$ cat config.mk
export PLATFORM = asap7
export DESIGN_NAME = seg7_scan_driver
export DESIGN_NICKNAME = d
export VERILOG_FILES = /design/src/rtl/seg7_pkg.sv /design/src/rtl/bcd_to_seg7.sv /design/src/rtl/seg7_scan_driver.sv
export SDC_FILE = /design/constraint.sdc
export NUM_CORES = 1
export LEC_CHECK = 0
export BUFFER_PORTS_ARGS = -buffer_cell BUFx3_ASAP7_75t_R
export CAP_MARGIN = 25
export CORE_MARGIN = 3
export CORE_UTILIZATION = 52
export CORNER = TC
export CTS_CLUSTER_SIZE = 28
export DETAILED_ROUTE_END_ITERATION = 10
export GPL_TIMING_DRIVEN = 0
export PLACE_DENSITY = 0.82
export RECOVER_POWER = 50
export SYNTH_ARGS = -nofsm -noshare
export SYNTH_HDL_FRONTEND = slang
export SYNTH_SLANG_ARGS = --single-unit
$ cat constraint.sdc
# times in ps, capacitances in fF
create_clock -name clk -period 320 [get_ports clk]
set_clock_uncertainty 20 [all_clocks]
set_input_delay 48 -clock clk [delete_from_list [all_inputs] [get_ports clk]]
set_output_delay 48 -clock clk [all_outputs]
set_load 0.5 [all_outputs]
$ cat src/rtl/seg7_pkg.sv
// Shared seven-segment definitions: digit count, segment patterns and the frame payload.
// Segment bit order is {g,f,e,d,c,b,a}, active-low.
package seg7_pkg;

  localparam int unsigned NUM_DIGITS = 8;
  localparam int unsigned BCD_W      = 4;
  localparam int unsigned SEG_W      = 7;
  localparam int unsigned IDX_W      = 3;

  typedef logic [BCD_W-1:0] bcd_t;
  typedef logic [SEG_W-1:0] seg_t;

  localparam seg_t SEG_DIGIT [0:9] = '{
    7'b1000000, 7'b1111001, 7'b0100100, 7'b0110000, 7'b0011001,
    7'b0010010, 7'b0000010, 7'b1111000, 7'b0000000, 7'b0010000
  };
  localparam seg_t SEG_DASH  = 7'b0111111;
  localparam seg_t SEG_BLANK = 7'b1111111;

  // One displayed frame: all digits plus the per-frame display controls.
  typedef struct packed {
    bcd_t [NUM_DIGITS-1:0] digit;
    logic [NUM_DIGITS-1:0] dp_mask;
    logic                  blank_en;
  } frame_t;

endpackage

$ cat src/rtl/bcd_to_seg7.sv
// Combinational BCD to active-low seven-segment decoder; values 10..15 show a dash.
module bcd_to_seg7
  import seg7_pkg::*;
(
  input  logic [BCD_W-1:0] digit,
  output logic [SEG_W-1:0] seg
);

  always_comb begin
    seg = SEG_DASH;
    case (digit)
      4'd0: seg = SEG_DIGIT[0];
      4'd1: seg = SEG_DIGIT[1];
      4'd2: seg = SEG_DIGIT[2];
      4'd3: seg = SEG_DIGIT[3];
      4'd4: seg = SEG_DIGIT[4];
      4'd5: seg = SEG_DIGIT[5];
      4'd6: seg = SEG_DIGIT[6];
      4'd7: seg = SEG_DIGIT[7];
      4'd8: seg = SEG_DIGIT[8];
      4'd9: seg = SEG_DIGIT[9];
      default: seg = SEG_DASH;
    endcase
  end

endmodule

$ cat src/rtl/seg7_scan_driver.sv
// Time-multiplexes eight BCD digits onto a common-anode display, one digit per DIV cycles.
// Inputs are snapshotted once per frame so a changing value never tears mid-scan.
module seg7_scan_driver
  import seg7_pkg::*;
#(
  parameter int unsigned DIV = 100000
) (
  input  logic       clk,
  input  logic       reset,
  input  logic [3:0] one,
  input  logic [3:0] ten,
  input  logic [3:0] hundred,
  input  logic [3:0] thousand,
  input  logic [3:0] tenThousand,
  input  logic [3:0] hundredThousand,
  input  logic [3:0] mil,
  input  logic [3:0] tenMil,
  input  logic       blankEn,
  input  logic [7:0] dpMask,
  output logic [7:0] an,
  output logic [6:0] seg,
  output logic       dp
);

  localparam int unsigned PW = (DIV > 1) ? $clog2(DIV) : 1;

  logic [PW-1:0]         presc;
  logic [IDX_W-1:0]      idx;
  logic                  tick;
  frame_t                live;
  frame_t                snap;
  logic [NUM_DIGITS-1:0] lead_zero;
  logic                  blank;
  logic [SEG_W-1:0]      seg_dec;

  assign live.digit    = {tenMil, mil, hundredThousand, tenThousand,
                          thousand, hundred, ten, one};
  assign live.dp_mask  = dpMask;
  assign live.blank_en = blankEn;

  assign tick = (presc == PW'(DIV - 1));

  // Prescaler, scan index and frame snapshot taken on the 7->0 wrap.
  always_ff @(posedge clk) begin
    if (reset) begin
      presc <= '0;
      idx   <= '0;
      snap  <= '0;
    end else if (tick) begin
      presc <= '0;
      idx   <= idx + IDX_W'(1);
      if (idx == IDX_W'(NUM_DIGITS - 1)) begin
        snap <= live;
      end
    end else begin
      presc <= presc + PW'(1);
    end
  end

  // lead_zero[k]: snapshot digits k..7 are all zero.
  always_comb begin
    lead_zero = '0;
    lead_zero[NUM_DIGITS-1] = (snap.digit[NUM_DIGITS-1] == '0);
    for (int k = NUM_DIGITS - 2; k >= 0; k--) begin
      lead_zero[k] = lead_zero[k+1] & (snap.digit[k] == '0);
    end
    blank = snap.blank_en & lead_zero[idx] & (idx != '0);
  end

  bcd_to_seg7 u_dec (
    .digit (snap.digit[idx]),
    .seg   (seg_dec)
  );

  // Output registers; a blanked digit keeps every anode off.
  always_ff @(posedge clk) begin
    if (reset || blank) begin
      an  <= '1;
      seg <= SEG_BLANK;
      dp  <= 1'b1;
    end else begin
      an  <= ~(NUM_DIGITS'(1) << idx);
      seg <= seg_dec;
      dp  <= ~snap.dp_mask[idx];
    end
  end

endmodule

Word level (Yosys, flattened, before mapping)
Memories as Yosys holds them, arrays and structs flattened. A register that Yosys moved wholly into a read port is not among the register bits.
Index checks and enable logic that the tools add are counted.
- bits in registers: 70
- memory bits (read-only): 112
- output and inout port bits: 16
- word-level logic and storage cells: 50
- memories: 1
- add/sub/neg operators: 2
- order comparisons: 1
- equal/unequal tests: 2
- shift-type cells: 1
- mux-type cells: 6
- bitwise operators: 11
- reduce and logical (&&, ||, !) cells: 12
- memories (name ; depth ; bits a word ; read ports ; clocked after Yosys merged registers in ; write ports ; RTL line ; RTL):
    (name not given) ; 16 ; 7 ; 1 ; 1 ; 0 ; bcd_to_seg7.sv:11 ; case (digit)
- operators with widths (kind ; count):
    logical NOT 4 bit ; 8
    adder 17 x 1 -> 17 bit (second input constant) ; 1
    == test 17 bit (second input constant) ; 1
    binary-select mux 4 bit (select 3 bit) ; 1
    bitwise AND 1 bit ; 9
    NOT 8 bit ; 1
    left shift 1 x 3 -> 8 bit (first input constant) ; 1
    binary-select mux 1 bit (select 3 bit) ; 2
    less-than comparator 3 x 4 -> 1 bit (second input constant) ; 1
    two-way mux 4 bit ; 1
    adder 3 x 1 -> 3 bit (second input constant) ; 1
    == test 3 bit (second input constant) ; 1
    nonzero test 3 bit ; 1
    two-way mux 1 bit ; 2
    AND reduction 2 bit ; 1
    OR reduction 2 bit ; 1
    logical OR 1 bit ; 1
    NOT 1 bit ; 1

Longest topological paths before layout
Gate-level depths: netlist of run 1.
- depth after elaboration: 13
- mapped depth: 9

Cells and area by module
Synthesis of run 1 repeated with hierarchy kept, for this count alone.
- cells, all modules: 379
- area, all modules: 51.380 µm²
- modules (own cells, without submodules) (module ; instances ; cells an instance ; area each (µm²)):
    seg7_scan_driver ; 1 ; 356 ; 49.397
    bcd_to_seg7 ; 1 ; 23 ; 1.983

Worst setup path after synthesis of run 1
No wires, ideal clock.
- path type: reg2reg
- from: register presc[0]
- to: register presc[16]
- data arrival time: 320.8 ps
- required time: 279.8 ps
- slack: -41.0 ps
- stages on the path, launching flop included: 9
- path buffers: 2
- period minus slack after synthesis: 361.0 ps
- cells stage by stage: DFFHQNx1 > OR5x1 > BUFx3 > OR5x1 > BUFx3 > OR4x1 > OR2x2 > OAI21x1 > AND3x2
- longest elaborated chain between the ends: 2
- elaborated cells between the ends (all ways): 3
- classes of those cells: 1 x add/sub; 1 x eq/ne; 1 x reduce/logical
- ends and longest elaborated chain (item ; RTL line ; RTL):
    start: declaration ; seg7_scan_driver.sv:27 ; logic [PW-1:0] presc;
    start signal: assignment ; seg7_scan_driver.sv:56 ; presc <= presc + PW'(1);
    branches (longest 2 deep; another with adder 17 x 1 -> 17 bit) ; - ;
Several ways; the timed one is not identified.
A chain may end at the register's enable or synchronous reset.

Worst setup path in the final report of run 1
- from: register presc[0]
- to: register snap[18] (netlist bit)
- longest elaborated chain between the ends: 2
- ends and longest elaborated chain (item ; RTL line ; RTL):
    == test 17 bit ; seg7_scan_driver.sv:41 ; assign tick = (presc == PW'(DIV - 1));
    AND reduction 2 bit (no source line) ; - ;
    end signal: assignment ; seg7_scan_driver.sv:53 ; snap <= live;
    end: declaration ; seg7_scan_driver.sv:31 ; frame_t snap;
Every way passes these cells.

==> results of run 1 <==
[worst max path at each step]
| stage | startpoint | to | slack, ps |
|---|---|---|---|
| after floorplan | presc[0] | presc[16] | -40 |
| after global placement | presc[0] | presc[16] | -48 |
| after detailed placement | presc[0] | presc[16] | -52 |
| after CTS | presc[3] | presc[16] | -27 |
| after global routing | presc[0] | snap[18] | -25 |
| final | presc[0] | snap[18] | -22 |
[layer usage]
| layer | track usage | vias up |
|---|---|---|
| M1 | - | 1714 |
| M4 | 0.0245 | 38 |
| M7 | 0 | - |
| M6 | 0 | 0 |
| M2 | 0.123 | 2282 |
| M3 | 0.103 | 282 |
| M5 | 0.0210 | 0 |
[cells by family (layout without fill, tap and decap cells)]
kind of cell	after synthesis	count (layout)	share of synthesized area
buffers and inverters	59	240	0.0657
and+or+nand+nor	151	151	0.267
xor gates and xnor gates	6	6	0.0189
DFF	77	77	0.434
AOI/OAI and AO/OA	97	97	0.214
[synth_stat cells (4+ instances only)]
library cell / instances / area, sq um
DFFHQNx1: 77 / 22.5
NAND2x1: 51 / 4.46
OA211x2: 48 / 5.60
INVx1: 32 / 1.40
AO21x1: 26 / 2.27
BUFx2: 25 / 1.82
AND2x2: 24 / 2.10
AND3x1: 17 / 1.49
AND4x1: 17 / 1.74
OR3x1: 13 / 1.14
NOR2x1: 8 / 0.700
OR4x1: 8 / 0.816
OR2x2: 7 / 0.612
OAI21x1: 6 / 0.700
AOI22x1: 4 / 0.583
OA21x2: 4 / 0.408
XOR2x2: 4 / 0.642
[area by class of cell]
class	count	area, sq um	area share
inverters	32	1.44	0.0197
flip-flops and latches	77	22.5	0.307
plain buffers	25	3.44	0.0470
clock buffers	12	1.74	0.0237
multi-input cells	254	27.7	0.379
repair buffers	167	13.9	0.190
well taps	72	2.10	0.0287
clock inverters	4	0.379	0.00518
[state kept, by name, summed over array words and instances, names as in the netlist]
register  flops
snap         41
presc        17
an            8
seg           7
idx           3
dp            1
[critical path: cells and delay by family (launching register included)]
family / cells / cell delay [ps]
AND/OR/NAND/NOR: 5 / 138
buffers and inverters: 3 / 72
flip-flops: 1 / 62
AO/OA/AOI/OAI: 1 / 29
[per-stage QoR]
stage	total power [mW]	TNS, ps	area [sq um]
final	0.548	-501	73.1
after global routing	0.558	-771	73.1
after CTS	0.539	-603	67.9
after detailed placement	0.322	-983	59.6
after global placement	0.321	-886	59.6
after floorplan	0.306	-116	52.4
[what timing repair did]
item / CTS / global route
gates resized for setup: 40 / 42
cloned: 3 / 2
pin swaps: 8 / 17
endpoints found under the hold margin: 48 / 35
setup endpoints to repair: 54 / 62
setup buffers: 18 / 8
hold buffers: 44 / 35
[where the power goes]
group          internal (mW)  total [mW]  switching, mW  leakage (nW)
sequential             0.283       0.284       0.000905          16.9
clock                  0.110       0.221          0.110          2.81
combinational         0.0287      0.0430         0.0143          65.3
total                  0.422       0.548          0.125          85.0
==> flow_metrics.tcl, run 1 <==
set metrics [dict create \
    cts-root-buf "BUFx2" \
    cp_max_fo 10 \
    r2r_start "presc[0]" \
    synth_cells 390 \
    fin_nets 609 \
    place.gp.congestion 0.540 \
    timing.fmax_ghz 2.93 \
    cp_slowest_cell "DFFHQNx1" \
    max_stage_delay_ps 62 \
    violations "negative setup slack" \
    drt_iter0_drc 98 \
    synth_warnings 1 \
    clk_pin_slew_worst_paths_ps 44 \
    post-place-ws_ps -52.3 \
    layout_common_cells "BUFx2 (109), DFFHQNx1 (77), BUFx3 (69), OA211x2 (48)" \
    setup_viol 47 \
    avgViaCountPerCell 6.71 \
    die-area_sq_um 255 \
    cts_buffers 9 \
    num_vias 4316 \
    cts_tree "done" \
    coreArea_sq_um 96.6 \
    wl_m2_microns 467 \
    cp-end-kind "flop" \
    setup_ws_ps -21.7 \
    r2r_slack_ps -22 \
    dominantRegCellSynth "DFFHQNx1" \
    dp_cells 520 \
    min_path_cells 3 \
    final_util 0.757 \
    drc_errors 0 \
    hold_slack_ps 2.11 \
    insertion_delay_ps 69 \
    die_h_microns 16.0 \
    p_leak_nw 85.0 \
    grt_max_degree 15 \
    tightest_slew_ps 69.0 \
    first_pass_iters 4 \
    r2r_cells 9 \
    timing.rr.end "snap[18]" \
    min_to "snap[10]" \
    ys_ff_latch 77 \
    report.final.hold_viol_count 0 \
    drive_above_1_share 0.585 \
    rows 36 \
    nFillCells 395 \
    start_util 0.535 \
    m3_length_microns 640 \
    yosysUniqueCellTypes 32 \
    cp_data_required_time_ps 355 \
    syn_to_final_growth_pct 41.5 \
    cts_max_level 3 \
    synth-seq-area-share 0.434 \
    cp-start-kind "flop" \
    arrival_ps 376 \
    die_x_microns 16.0 \
    synth_area_per_cell_sq_um 0.133 \
    hp-class "input pin to flop" \
    overflow 0 \
    grt_pass1_vias 3801 \
    ios 59 \
    status "complete, but fails checks" \
    synth-async-reset-ratio 0 \
    worst-setup-path-type "flop to flop" \
    drtAntennaViolNets 0 \
    clock-sinks 77 \
    pwr_density_cell_nw_per_um2 7490 \
    wire_per_inst_microns 2.05 \
    syn_area_sq_um 51.7 \
    slew_headroom 0.784 \
    stdcell_count 643 \
    antenna_cells 0 \
    path_cells "OR5x1 > BUFx3 > NOR2x1 > AND4x2 > NAND2x2 > BUFx6f > BUFx12f > NAND2x1 > OA211x2" \
    final_common_cell "BUFx2" \
    io_buffer_count 58 \
    fin_crit_sh 1.07 \
    m4WireLength_microns 159 \
    grt_pass1_wl_microns 1890 \
    grt.total_usage 0.0556 \
    drv_cap 0 \
    irDropWorstVdd_mv 3.51 \
    drv_slew 0 \
    place_hpwl_microns 873 \
    ctsLongestPathBuffers 2 \
    topRoutingLayerUsed "M5" \
    syn-num-nets 433 \
    rsz0062_at_grt "true" \
    hp-start "one[1]" \
    routed_wl_microns 1320 \
    min_period_ps 342 \
]
Note: power is estimated with default switching activity, not from simulation.
==> run 2, diff against run 1 <==
- REMOVE_ABC_BUFFERS: default -> 1
==> run 2 against run 1 <==
The run still ends with negative setup slack unresolved. Register-to-register slack better by 8 ps. Count of clock-buffer cells in the layout up 3. Worst setup slack better by 8.2 ps. Clock power down 12%. Power down 5.4%. First-iteration DRC count up 2.0%. Die area unchanged. Global-route usage down 0.20 points. Worst hold slack better by 3.7 ps. Sequential power about the same. Sequential share of layout area up 0.92 points. Final area down 2.7%. Critical path type unchanged. Largest cell class unchanged.
==> flow_metrics.tcl, run 2 (same netlist as run 1, synthesis figures left out) <==
set metrics [dict create \
    final_area_sq_um 71.2 \
    setup_viol 29 \
    drv_slew 0 \
    routed_wl_microns 1200 \
    max_stage_delay_ps 83 \
    cp_slowest_cell "DFFHQNx3" \
    largest_register "snap" \
    crit_top_cell "BUFx6f" \
    seqPwrFrac 0.548 \
    wl_m2_microns 449 \
    arrival_ps 375 \
    drc_errors 0 \
    cp-end-kind "flop" \
    worst-setup-path-type "flop to flop" \
    grt_pass1_vias 3786 \
    grt_pass1_wl_microns 1830 \
    num_vias 4131 \
    wire_per_inst_microns 1.93 \
    p_sw_frac 0.213 \
    p_leak_nw 82.0 \
    layout_common_cells "BUFx2 (98), DFFHQNx1 (74), BUFx3 (65), OA211x2 (48), INVx1 (29)" \
    cp_max_fo 8 \
    drive_above_1_share 0.572 \
    antenna_cells 0 \
    cts_tree "done" \
    report.final.hold_viol_count 0 \
    cts-root-buf "BUFx2" \
    grt_max_degree 46 \
    status "complete, but fails checks" \
    place_hpwl_microns 764 \
    final_common_cell "BUFx2" \
    largest_reg_flops 41 \
    cp_data_required_time_ps 361 \
    power_mw 0.518 \
    m3_length_microns 559 \
    power.switching_mw 0.111 \
    irDropWorstVdd_mv 4.19 \
    m4WireLength_microns 111 \
    drtAntennaViolNets 0 \
    dp_cells 498 \
    clock-sinks 77 \
    start_util 0.535 \
    cp-start-kind "flop" \
    fin_nets 589 \
    clk_pin_slew_worst_paths_ps 38 \
    cts_max_level 3 \
    avgViaCountPerCell 6.63 \
    grt.total_usage 0.0536 \
    min_period_ps 333 \
    p_int_mw 0.407 \
    die_x_microns 16.0 \
    rsz0062_at_grt "true" \
    drt_iter0_drc 100 \
    fin_crit_sh 1.04 \
    place.gp.congestion 0.543 \
    pwr_density_cell_nw_per_um2 7280 \
    timing.fmax_ghz 3.00 \
    first_pass_iters 3 \
    insertion_delay_ps 65 \
    stdcell_count 623 \
    die_h_microns 16.0 \
    ctsLongestPathBuffers 2 \
    syn_to_final_growth_pct 37.7 \
    die-area_sq_um 255 \
    drv_cap 0 \
    io_buffer_count 58 \
    hp-class "input pin to flop" \
    cts_buffers 9 \
    tightest_slew_ps 250 \
    setup_ws_ps -13.5 \
    coreArea_sq_um 96.6 \
    path_cells "BUFx6f > AND2x4 > AO21x1 > AO22x2 > OR4x2 > BUFx6f > AND4x1 > OR4x1" \
    placed_cell_area_sq_um 57.7 \
    post-place-ws_ps -191 \
    r2r_slack_ps -13 \
    p_comb_frac 0.076 \
    slew_headroom 0.219 \
    violations "negative setup slack" \
    clock_power_share 0.375 \
    overflow 0 \
    largest_registers "snap x41, presc x17, an x8" \
    ios 59 \
    rows 36 \
]
## run 2: cell types whose count changed in the layout (fill, tap and decap cells not counted), moves of 3 or more
cell      previous run  this run
AND2x2              22        18
AND2x4               2         6
BUFx2              109        98
BUFx3               69        65
BUFx6f              16        10
DFFHQNx1            77        74
INVx5                3         0
NAND2x1             22        28
NAND2x2             29        23
## run 2: per-layer routing
layer,vias to the layer above,global-route usage,share of wire
M7,-,0,0
M6,0,0,0
M5,0,0.0274,0.067
M4,50,0.0194,0.093
M3,218,0.100,0.47
M2,2188,0.115,0.37
M1,1675,-,-
## run 2: layout make-up
cell class | count | area [sq um]
timing repair buffer | 172 | 15.5
tap | 72 | 2.10
multi-input combinational | 254 | 27.8
inverter | 32 | 1.46
clock inverter | 1 | 0.0729
clock buffer | 15 | 1.76
sequential | 77 | 22.5
fill | 445 | 25.4
## run 2: critical path, delay by kind of cell, from the launching register on
family / cells / cell delay (ps)
buffers and inverters: 2 / 54
AOI/OAI and AO/OA: 2 / 48
and+or+nand+nor: 4 / 121
DFF: 1 / 83
## run 2: worst paths after layout
check | startpoint | end | cells past startpoint
worst min-delay path | dpMask[2] | snap[3] | 3
worst max register to register | idx[1] | seg[3] | 8
worst min register to register | presc[15] | presc[16] | 2
worst max-delay path | idx[1] | seg[3] | 8
## run 2: timing repair
action / in CTS / in global routing
resized for setup: 55 / 4
pin swaps: 15 / 15
hold buffers: 43 / 25
setup buffers: 33 / 6
gates cloned: 3 / 0
hold endpoints to repair: 43 / 25
endpoints found under the setup margin: 74 / 49
## run 2: stage by stage
stage	utilization	hold slack (ps)	TNS (ps)
after floorplan	-	25.1	-10752
after global placement	0.589	45.9	-14620
after detailed placement	0.597	46.2	-6123
after CTS	0.714	2.65	-226
after global routing	0.737	-0.779	-442
final	0.737	5.81	-175
## run 2: power groups by stage
stage	Combinational (mW)	Sequential, mW	Clock (mW)
after floorplan	0.00721	0.298	0
after global placement	0.0223	0.298	0
after detailed placement	0.0225	0.298	0
after CTS	0.0343	0.284	0.194
after global routing	0.0412	0.284	0.203
final	0.0395	0.284	0.194
==> run 3, diff against run 2 <==
- CORE_UTILIZATION: 52 -> 55
- PLACE_DENSITY: 0.82 -> 0.83
- clock period: 320 -> 401 ps (I/O delays scaled with it)
==> run 3 against run 2 <==
The flow now finishes without violations. Sequential power fell by 20%. Combinational power fell by 36%. Cell count fell by 10%. Critical path depth fell by 1. Wire length fell by 12%. Via count fell by 8.0%.
==> flow_metrics.tcl, run 3 (same netlist as run 1, synthesis figures left out) <==
set metrics [dict create \
    arrival_ps 421 \
    die_h_microns 15.7 \
    cts_max_level 3 \
    report.final.hold_viol_count 0 \
    grt_pass1_wl_microns 1660 \
    min_period_ps 390 \
    coreArea_sq_um 91.3 \
    largest_reg_flops 41 \
    power_mw 0.389 \
    max_stage_delay_ps 103 \
    dp_cells 496 \
    timing.fmax_ghz 2.56 \
    largest_registers "snap x41, presc x17, an x8" \
    multiInputGateArea_sq_um 25.9 \
    routed_wl_microns 1060 \
    first_pass_iters 4 \
    irDropWorstVdd_mv 1.91 \
    fin_nets 529 \
    cp-startpoint "idx[0]" \
    p_sw_frac 0.221 \
    path_cells "OR3x1 > INVx1 > NAND2x2 > BUFx2 > BUFx6f > NAND2x1 > OA211x2" \
    cts_buffers 9 \
    grt.total_usage 0.0510 \
    largest_register "snap" \
    avgViaCountPerCell 6.79 \
    seq_area_sq_um 22.5 \
    seqPwrFrac 0.584 \
    grt_max_degree 46 \
    layout_common_cells "DFFHQNx1 (74), BUFx2 (73), NAND2x1 (50), OA211x2 (48), BUFx3 (43)" \
    crit_buf_inv 3 \
    drv_cap 0 \
    die_x_microns 15.7 \
    clock-sinks 77 \
    timing.rr.end "snap[12]" \
    cp.depth 7 \
    p_comb_frac 0.065 \
    ios 59 \
    cpLargestDelayFamily "buffers and inverters" \
    rows 35 \
    grt_pass1_vias 3511 \
    place_hpwl_microns 765 \
    final_common_cell "DFFHQNx1" \
    drive_above_1_share 0.459 \
    cp_max_fo 22 \
    cp-end-kind "flop" \
    start_util 0.566 \
    stdcell_count 560 \
    cp_data_required_time_ps 432 \
    drv_slew 0 \
    nFillCells 476 \
    tightest_slew_ps 245 \
    worst-setup-path-type "flop to flop" \
    power.switching_mw 0.0858 \
    cts-root-buf "BUFx2" \
    wire_per_inst_microns 1.89 \
    overflow 0 \
    r2r_cells 7 \
    antenna_cells 0 \
    r2r_start "idx[0]" \
    drtAntennaViolNets 0 \
    syn_to_final_growth_pct 21.1 \
    pwr_density_cell_nw_per_um2 6210 \
    rsz0062_at_grt "false" \
    insertion_delay_ps 65 \
    p_leak_nw 64.0 \
    num_vias 3800 \
    die-area_sq_um 246 \
    status "finished clean" \
    clock_power_share 0.351 \
    worstSetupEndpoint "snap[12]" \
    io_buffer_count 58 \
    clk_pin_slew_worst_paths_ps 37 \
    cp_slowest_cell "DFFHQNx2" \
    r2r_slack_ps 11 \
    slew_headroom 0.236 \
    cts_tree "done" \
    fin_crit_sh 0.973 \
    tns_ps 0 \
    drt_iter0_drc 137 \
    ctsLongestPathBuffers 2 \
    p_int_mw 0.303 \
    place.gp.congestion 0.558 \
    cp-start-kind "flop" \
    hp-class "input pin to flop" \
    drc_errors 0 \
    setup_viol 0 \
]
==> run 3: cell types whose count changed in the layout (fill, tap and decap cells not counted), moves of 5 or more <==
cell | before | now
BUFx3 | 65 | 43
BUFx2 | 98 | 73
BUFx12f | 6 | 0
BUFx6f | 10 | 5
AND2x2 | 18 | 24
NAND2x2 | 23 | 1
AND2x4 | 6 | 0
NAND2x1 | 28 | 50
==> run 3: how the worst min path moves through the flow <==
stage | from | to | slack (ps) | cells after the start
after floorplan | reset | idx[1] | 37 | 1
after global placement | presc[4] | presc[4] | 46 | 2
after detailed placement | presc[4] | presc[4] | 48 | 2
after CTS | one[2] | snap[11] | 0.01 | 2
after global routing | one[1] | snap[10] | 9 | 3
final | hundredThousand[2] | snap[31] | 16 | 3
==> run 3: final cells by class <==
cell class                 instances  area share
inverter                          32      0.0231
clock buffer                      13      0.0221
tap                               70      0.0326
multi-input combinational        254       0.414
sequential                        77       0.360
timing repair buffer             112       0.146
clock inverter                     2     0.00233
==> run 3: metrics by stage <==
stage | util | hold slack, ps | cell area (sq um) | setup slack [ps]
floorplan | - | 37.3 | 49.7 | -140
global placement | 0.622 | 46.2 | 56.8 | -211
detailed placement | 0.631 | 48.0 | 57.6 | -113
CTS | 0.683 | 0.0127 | 62.4 | 3.56
global route | 0.685 | 9.35 | 62.6 | 3.41
finish | 0.685 | 16.5 | 62.6 | 10.8
==> run 3: worst register-to-register path: stages (launching register included) <==
cell and delay, ps:
DFFHQNx2 103, OR3x1 47, INVx1 39, NAND2x2 33, BUFx2 51, BUFx6f 40, NAND2x1 14, OA211x2 28
==> run 3: what timing repair did <==
action	CTS	global route
cloned	0	0
setup endpoints to repair	37	9
hold buffers	41	2
endpoints found under the hold margin	41	2
gates resized for setup	8	1
setup buffers	1	5
pin swaps	1	0
==> run 3: per-layer routing <==
| metal | up-vias | global-route usage | routed length, microns |
|---|---|---|---|
| M4 | 39 | 0.0213 | 111 |
| M2 | 1986 | 0.109 | 402 |
| M1 | 1553 | - | - |
| M6 | 0 | 0 | 0 |
| M5 | 0 | 0.0278 | 64 |
| M3 | 222 | 0.0921 | 480 |
| M7 | - | 0 | 0 |
==> run 3: power by group through the flow <==
stage / registers, mW / clock network (mW) / logic [mW]
after global routing: 0.227 / 0.144 / 0.0267
after detailed placement: 0.238 / 0 / 0.0179
after global placement: 0.238 / 0 / 0.0178
after floorplan: 0.237 / 0 / 0.00576
after CTS: 0.227 / 0.137 / 0.0251
final: 0.227 / 0.136 / 0.0253
